$ cat src/rtl/spi_slave_rx.sv
// SPI mode-0 slave receiver with MISO return path and a receive store.
// Define SPI_SLAVE_RX_FIFO_EN for a 4-entry FIFO store; otherwise a single holding register.
module spi_slave_rx #(
  parameter int SYNC_STAGES = 2
) (
  input  logic       CLK,
  input  logic       RST,
  input  logic       nCS,
  input  logic       SCK,
  input  logic       MOSI,
  output logic       MISO,
  output logic [7:0] rx_data,
  output logic       rx_valid,
  input  logic       rx_ready,
  input  logic [7:0] tx_data,
  input  logic       tx_load,
  output logic       overrun,
  output logic       busy
);

  typedef enum logic {IDLE, SHIFT} state_t;

  state_t state, state_next;

  logic [SYNC_STAGES-1:0] cs_sync, sck_sync, mosi_sync;
  logic                   cs_fall, cs_rise, sck_rise, sck_fall;
  logic [1:0]             fill_cnt;
  logic                   armed;
  logic                   start;
  logic [2:0]             bit_cnt;
  logic [7:0]             rx_shift, tx_shift, tx_hold, push_byte;
  logic                   push_req, reload;
  logic                   pop, full, accept;

  always_ff @(posedge CLK) begin
    if (RST) begin
      cs_sync   <= '1;
      sck_sync  <= '0;
      mosi_sync <= '0;
    end else begin
      cs_sync   <= {cs_sync[SYNC_STAGES-2:0], nCS};
      sck_sync  <= {sck_sync[SYNC_STAGES-2:0], SCK};
      mosi_sync <= {mosi_sync[SYNC_STAGES-2:0], MOSI};
    end
  end

  assign cs_fall  =  cs_sync[SYNC_STAGES-1]  & ~cs_sync[SYNC_STAGES-2];
  assign cs_rise  = ~cs_sync[SYNC_STAGES-1]  &  cs_sync[SYNC_STAGES-2];
  assign sck_rise = ~sck_sync[SYNC_STAGES-1] &  sck_sync[SYNC_STAGES-2];
  assign sck_fall =  sck_sync[SYNC_STAGES-1] & ~sck_sync[SYNC_STAGES-2];

  // After reset the synchronizer reads nCS=1 regardless of the pin, so a frame
  // may only start once the real pin level has been seen high.
  always_ff @(posedge CLK) begin
    if (RST) begin
      fill_cnt <= '0;
      armed    <= 1'b0;
    end else if (fill_cnt != 2'(SYNC_STAGES)) begin
      fill_cnt <= fill_cnt + 2'd1;
    end else if (cs_sync[SYNC_STAGES-1]) begin
      armed <= 1'b1;
    end
  end

  always_ff @(posedge CLK) begin
    if (RST) state <= IDLE;
    else     state <= state_next;
  end

  always_comb begin
    state_next = state;
    start      = 1'b0;
    case (state)
      IDLE: begin
        if (cs_fall && armed) begin
          state_next = SHIFT;
          start      = 1'b1;
        end
      end
      SHIFT: begin
        if (cs_rise) state_next = IDLE;
      end
      default: state_next = IDLE;
    endcase
  end

  assign busy = (state == SHIFT);

  always_ff @(posedge CLK) begin
    if (RST) begin
      bit_cnt   <= '0;
      rx_shift  <= '0;
      tx_shift  <= '0;
      tx_hold   <= '0;
      push_byte <= '0;
      push_req  <= 1'b0;
      reload    <= 1'b0;
      MISO      <= 1'b0;
    end else begin
      push_req <= 1'b0;
      if (tx_load) tx_hold <= tx_data;
      if (start) begin
        bit_cnt  <= '0;
        tx_shift <= tx_hold;
        MISO     <= tx_hold[7];
        reload   <= 1'b0;
      end else if (state == SHIFT && !cs_rise) begin
        if (sck_rise) begin
          rx_shift <= {rx_shift[6:0], mosi_sync[SYNC_STAGES-1]};
          bit_cnt  <= bit_cnt + 3'd1;
          if (bit_cnt == 3'd7) begin
            push_req  <= 1'b1;
            push_byte <= {rx_shift[6:0], mosi_sync[SYNC_STAGES-1]};
            reload    <= 1'b1;
          end
        end else if (sck_fall) begin
          // The byte boundary fall picks up whatever the holding register has now.
          if (reload) begin
            tx_shift <= tx_hold;
            MISO     <= tx_hold[7];
            reload   <= 1'b0;
          end else begin
            tx_shift <= {tx_shift[6:0], 1'b0};
            MISO     <= tx_shift[6];
          end
        end
      end
    end
  end

  assign pop    = rx_valid && rx_ready;
  assign accept = push_req && (!full || pop);

`ifdef SPI_SLAVE_RX_FIFO_EN
  logic [7:0] mem [4];
  logic [1:0] wr_ptr, rd_ptr;
  logic [2:0] count;

  assign full     = (count == 3'd4);
  assign rx_valid = (count != 3'd0);
  assign rx_data  = mem[rd_ptr];

  always_ff @(posedge CLK) begin
    if (RST) begin
      for (int i = 0; i < 4; i++) mem[i] <= '0;
      wr_ptr  <= '0;
      rd_ptr  <= '0;
      count   <= '0;
      overrun <= 1'b0;
    end else begin
      if (accept) begin
        mem[wr_ptr] <= push_byte;
        wr_ptr      <= wr_ptr + 2'd1;
      end
      if (pop) rd_ptr <= rd_ptr + 2'd1;
      if (accept && !pop)      count <= count + 3'd1;
      else if (!accept && pop) count <= count - 3'd1;
      if (push_req && !accept) overrun <= 1'b1;
    end
  end
`else
  assign full = rx_valid;

  always_ff @(posedge CLK) begin
    if (RST) begin
      rx_data  <= '0;
      rx_valid <= 1'b0;
      overrun  <= 1'b0;
    end else begin
      if (accept) begin
        rx_data  <= push_byte;
        rx_valid <= 1'b1;
      end else if (pop) begin
        rx_valid <= 1'b0;
      end
      if (push_req && !accept) overrun <= 1'b1;
    end
  end
`endif

endmodule

$ cat config.mk
export PLATFORM = asap7
export DESIGN_NAME = spi_slave_rx
export DESIGN_NICKNAME = d
export VERILOG_FILES = /design/src/rtl/spi_slave_rx.sv
export SDC_FILE = /design/constraint.sdc
export NUM_CORES = 1
export LEC_CHECK = 0
export ABC_AREA = 1
export BUFFER_PORTS_ARGS = -buffer_cell BUFx2_ASAP7_75t_R
export CAP_MARGIN = 20
export CORE_MARGIN = 1.2
export CORE_UTILIZATION = 55
export CORNER = TC
export CTS_BUF_LIST = BUFx4_ASAP7_75t_R BUFx8_ASAP7_75t_R
export CTS_CLUSTER_DIAMETER = 15
export DETAILED_ROUTE_END_ITERATION = 6
export PLACE_DENSITY_LB_ADDON = 0.2
export SLEW_MARGIN = 20
export SYNTH_ARGS = -nofsm -noshare
export SYNTH_HDL_FRONTEND = slang
export SYNTH_SLANG_ARGS = --single-unit
$ cat constraint.sdc
# times in ps, capacitances in fF
create_clock -name CLK -period 260 [get_ports CLK]
set_input_delay 52 -clock CLK [delete_from_list [all_inputs] [get_ports CLK]]
set_output_delay 52 -clock CLK [all_outputs]
set_load 1 [all_outputs]
==> run_results.csv <==
group,metric,value,unit
worst_setup_path,endpoint_kind,"flop",
power_and_ir_drop,p_int,0.319,mW
detailed_routing,drt_iter0_drc,12,
die,rows,29,
finish,num_antenna_cells,0,
sta,hold_viol,0,
placement,numPortBuffers,26,
global_routing,grt_max_degree,28,
clock_network,numClockSinks,56,
synth,syn_area,35.4,sq um
flow_run,max_cap_violations,0,
clock_network,cts_buffers,5,
synth,ys_ff_latch,56,
clock_network,clockRootBuffer,"BUFx4",
clock_network,cts_resized,0,
die,ios,27,
power_and_ir_drop,switching_share,25.7,%
sta,holdWs,8.25,ps
finish,fin_nets,305,
worst_hold_path,hold_class,"in -> reg",
synth,synth_nets,278,
synth,yosysWarnings,1,
power_and_ir_drop,leakage,34.0,nW
sta,fin_crit,231,ps
synth,synthXorXnorAreaFrac,0,%
sta,relSlewSlack,59.0,%
worst_setup_path,worstPathCellList,"OAI21x1 > NOR2x2 > BUFx6f > AO21x1 > AOI21x1",
global_routing,grt_pass1_wl,818,um
detailed_routing,dr.pass1.iters,2,
sta,finalCritPeriodShare,88.9,%
synth,synthAdderAreaFrac,0,%
power_and_ir_drop,p_per_area,10900,nW/um^2
clock_network,path_clk_slew,31,ps
power_and_ir_drop,peakVddDrop,2450,uV
die,core_area,62.2,sq um
clock_network,cts_tree,"built",
sta,worst_pin_slew,131,ps
worst_setup_path,r2r_cells,5,
global_routing,grt_use_total,5.55,%
worst_hold_path,whs_path_depth,2,
sta,fmax,4320,MHz
worst_setup_path,startpoint_type,"flop",
worst_setup_path,cp.arrival,278,ps
die,die_y,10.4,um
power_and_ir_drop,clkPwrFrac,29.4,%
global_routing,grt_pass1_vias,1986,
global_routing,grt-ovfl-total,0,
sta,slew_violations,0,
detailed_routing,routedWlPerCell,1.27,um
detailed_routing,via_count,2001,
detailed_routing,post-route-drc-count,0,
die,start_util,57.0,%
clock_network,clock_latency,59,ps
sta,fin_setup_tns,0,ps
power_and_ir_drop,combPwrFrac,8.2,%
power_and_ir_drop,p_sw,0.110,mW
sta,grt_setup_unrepaired,"no",
detailed_routing,antenna_left,0,
detailed_routing,vias_per_cell,5.73,
clock_network,hold_buffers,0,
power_and_ir_drop,seqPwrFrac,62.4,%
synth,ys_seq_area_share,46.1,%
worst_setup_path,cpPeakStageDelay,74,ps
finish,drive_gt1_share,24.7,%
placement,dpl.hpwl,335,um
die,dieArea,109,sq um
synth,syn_avg_cell_area,0.135,sq um
die,die_w,10.4,um
synth,syn_inst,263,
clock_network,h-tree-depth,2,
finish,instances_no_fill,349,
worst_setup_path,cp_max_fo,25,
worst_setup_path,critical_path_required,307,ps
finish,area_delta_synth_final,10.8,%
run_status,status,"finished clean",
worst_setup_path,crit_path_top_delay_cell,"DFFHQNx1",
synth,yosysUniqueCellTypes,23,
placement,placedCellCount,341,
synth,synthSimpleGateAreaFrac,20.2,%
sta,setup_viol,0,
clock_network,cts_setup_buffers,0,
placement,gp_congestion,0.507,
sta,fin_skew,3.84,ps
detailed_routing,wirelength,444,um
synth,synth_compound_area_share,25.6,%
synth,synth_comb_area_leader,"compound AO/OA/AOI/OAI gates",
clock_network,clock_path_buffers,2,
worst_setup_path,crit_type,"reg -> reg",
==> synth_stat cells <==
cell type | instances | area share (%)
AOI211x1 | 1 | 0.49
NOR3x1 | 1 | 0.45
OAI21x1 | 11 | 3.6
OR3x1 | 1 | 0.25
AOI21x1 | 33 | 11
NOR2x1 | 21 | 5.2
BUFx12f | 1 | 0.74
NAND3x1 | 8 | 3.6
DFFHQNx1 | 56 | 46
INVx2 | 2 | 0.33
INVx4 | 1 | 0.25
NOR2x2 | 2 | 0.82
NAND2x1 | 29 | 7.2
OA21x2 | 13 | 3.7
BUFx6f | 1 | 0.41
INVx1 | 38 | 4.7
AND2x2 | 7 | 1.7
OR2x2 | 1 | 0.25
BUFx2 | 6 | 1.2
BUFx3 | 2 | 0.49
AND3x1 | 3 | 0.74
AO21x1 | 17 | 4.2
OA211x2 | 8 | 2.6
==> cells by family (layout without fill, tap and decap cells) <==
logic type,Yosys count,count (layout)
simple gates,73,73
flops,56,56
buf+inv,51,79
compound gates,83,83
==> worst max-delay path: cells and delay by family (launching register included) <==
kind                   cells  cell delay (ps)
buffers and inverters      1               33
AOI/OAI and AO/OA          3               86
and+or+nand+nor            1               20
DFF                        1               74
==> final timing paths <==
check | start | end | slack (ps)
max | cs_sync[0]$_SDFF_PP1_ | push_byte[5]$_SDFFE_PP0P_ | 29
min | SCK | sck_sync[0]$_SDFF_PP0_ | 8
max reg2reg | cs_sync[0]$_SDFF_PP1_ | push_byte[5]$_SDFFE_PP0P_ | 29
min reg2reg | mosi_sync[0]$_SDFF_PP0_ | mosi_sync[1]$_SDFF_PP0_ | 50
==> cells in the final DEF (no fill, tap or decap) <==
cell type,n
OA21x2,13
INVx1,38
NAND2x1,29
OA211x2,8
INVx3,1
NOR3x1,1
INVx5,2
OAI21x1,11
NOR2x1,21
AO21x1,17
DFFHQNx1,56
BUFx2,26
AOI211x1,1
OR3x1,1
BUFx6f,2
BUFx4,5
NAND3x1,8
BUFx3,2
AND2x2,7
OR2x2,1
NOR2x2,2
INVx2,2
AND3x1,3
INVx4,1
AOI21x1,33
==> power groups by stage <==
stage | Clock (mW) | Sequential [mW] | Combinational (mW)
finish | 0.126 | 0.268 | 0.0350
global route | 0.135 | 0.268 | 0.0374
CTS | 0.129 | 0.268 | 0.0354
detailed placement | 0 | 0.279 | 0.0353
global placement | 0 | 0.279 | 0.0350
floorplan | 0 | 0.278 | 0.0291
==> sequential cells by signal, indices dropped and copies added (netlist names) <==
name / cells
tx_hold: 8
bit_cnt: 3
rx_valid: 1
sck_sync: 2
mosi_sync: 2
MISO: 1
rx_data: 8
cs_sync: 2
fill_cnt: 2
push_byte: 8
reload: 1
push_req: 1
overrun: 1
tx_shift: 7
armed: 1
rx_shift: 7
busy: 1
==> layout make-up <==
| class | count | area (sq um) |
|---|---|---|
| Clock buffer | 5 | 0.510 |
| Clock inverter | 3 | 0.277 |
| Fill cell | 348 | 22.9 |
| Inverter | 41 | 1.87 |
| Multi-Input combinational cell | 156 | 16.2 |
| Sequential cell | 56 | 16.3 |
| Tap cell | 58 | 1.69 |
| Timing Repair Buffer | 30 | 2.36 |
==> per-layer routing <==
metal	wire, um	GRT usage [%]	vias up	share of wire [%]
M7	0	0	-	0
M6	0	0	0	0
M5	11	1.72	0	2.5
M4	27	2.28	13	6.1
M3	215	11.0	48	48
M2	190	12.0	1044	43
M1	-	-	896	-
==> metrics by stage <==
step | instance area [sq um] | total power [mW] | util (%) | setup slack, ps
floorplan | 35.4 | 0.307 | - | 43.1
global placement | 38.5 | 0.314 | 61.9 | 34.8
detailed placement | 38.5 | 0.314 | 61.9 | 32.4
CTS | 39.2 | 0.432 | 63.1 | 30.0
global route | 39.2 | 0.441 | 63.1 | 20.9
finish | 39.2 | 0.429 | 63.1 | 28.8
Power figures use the tool's default switching activity.
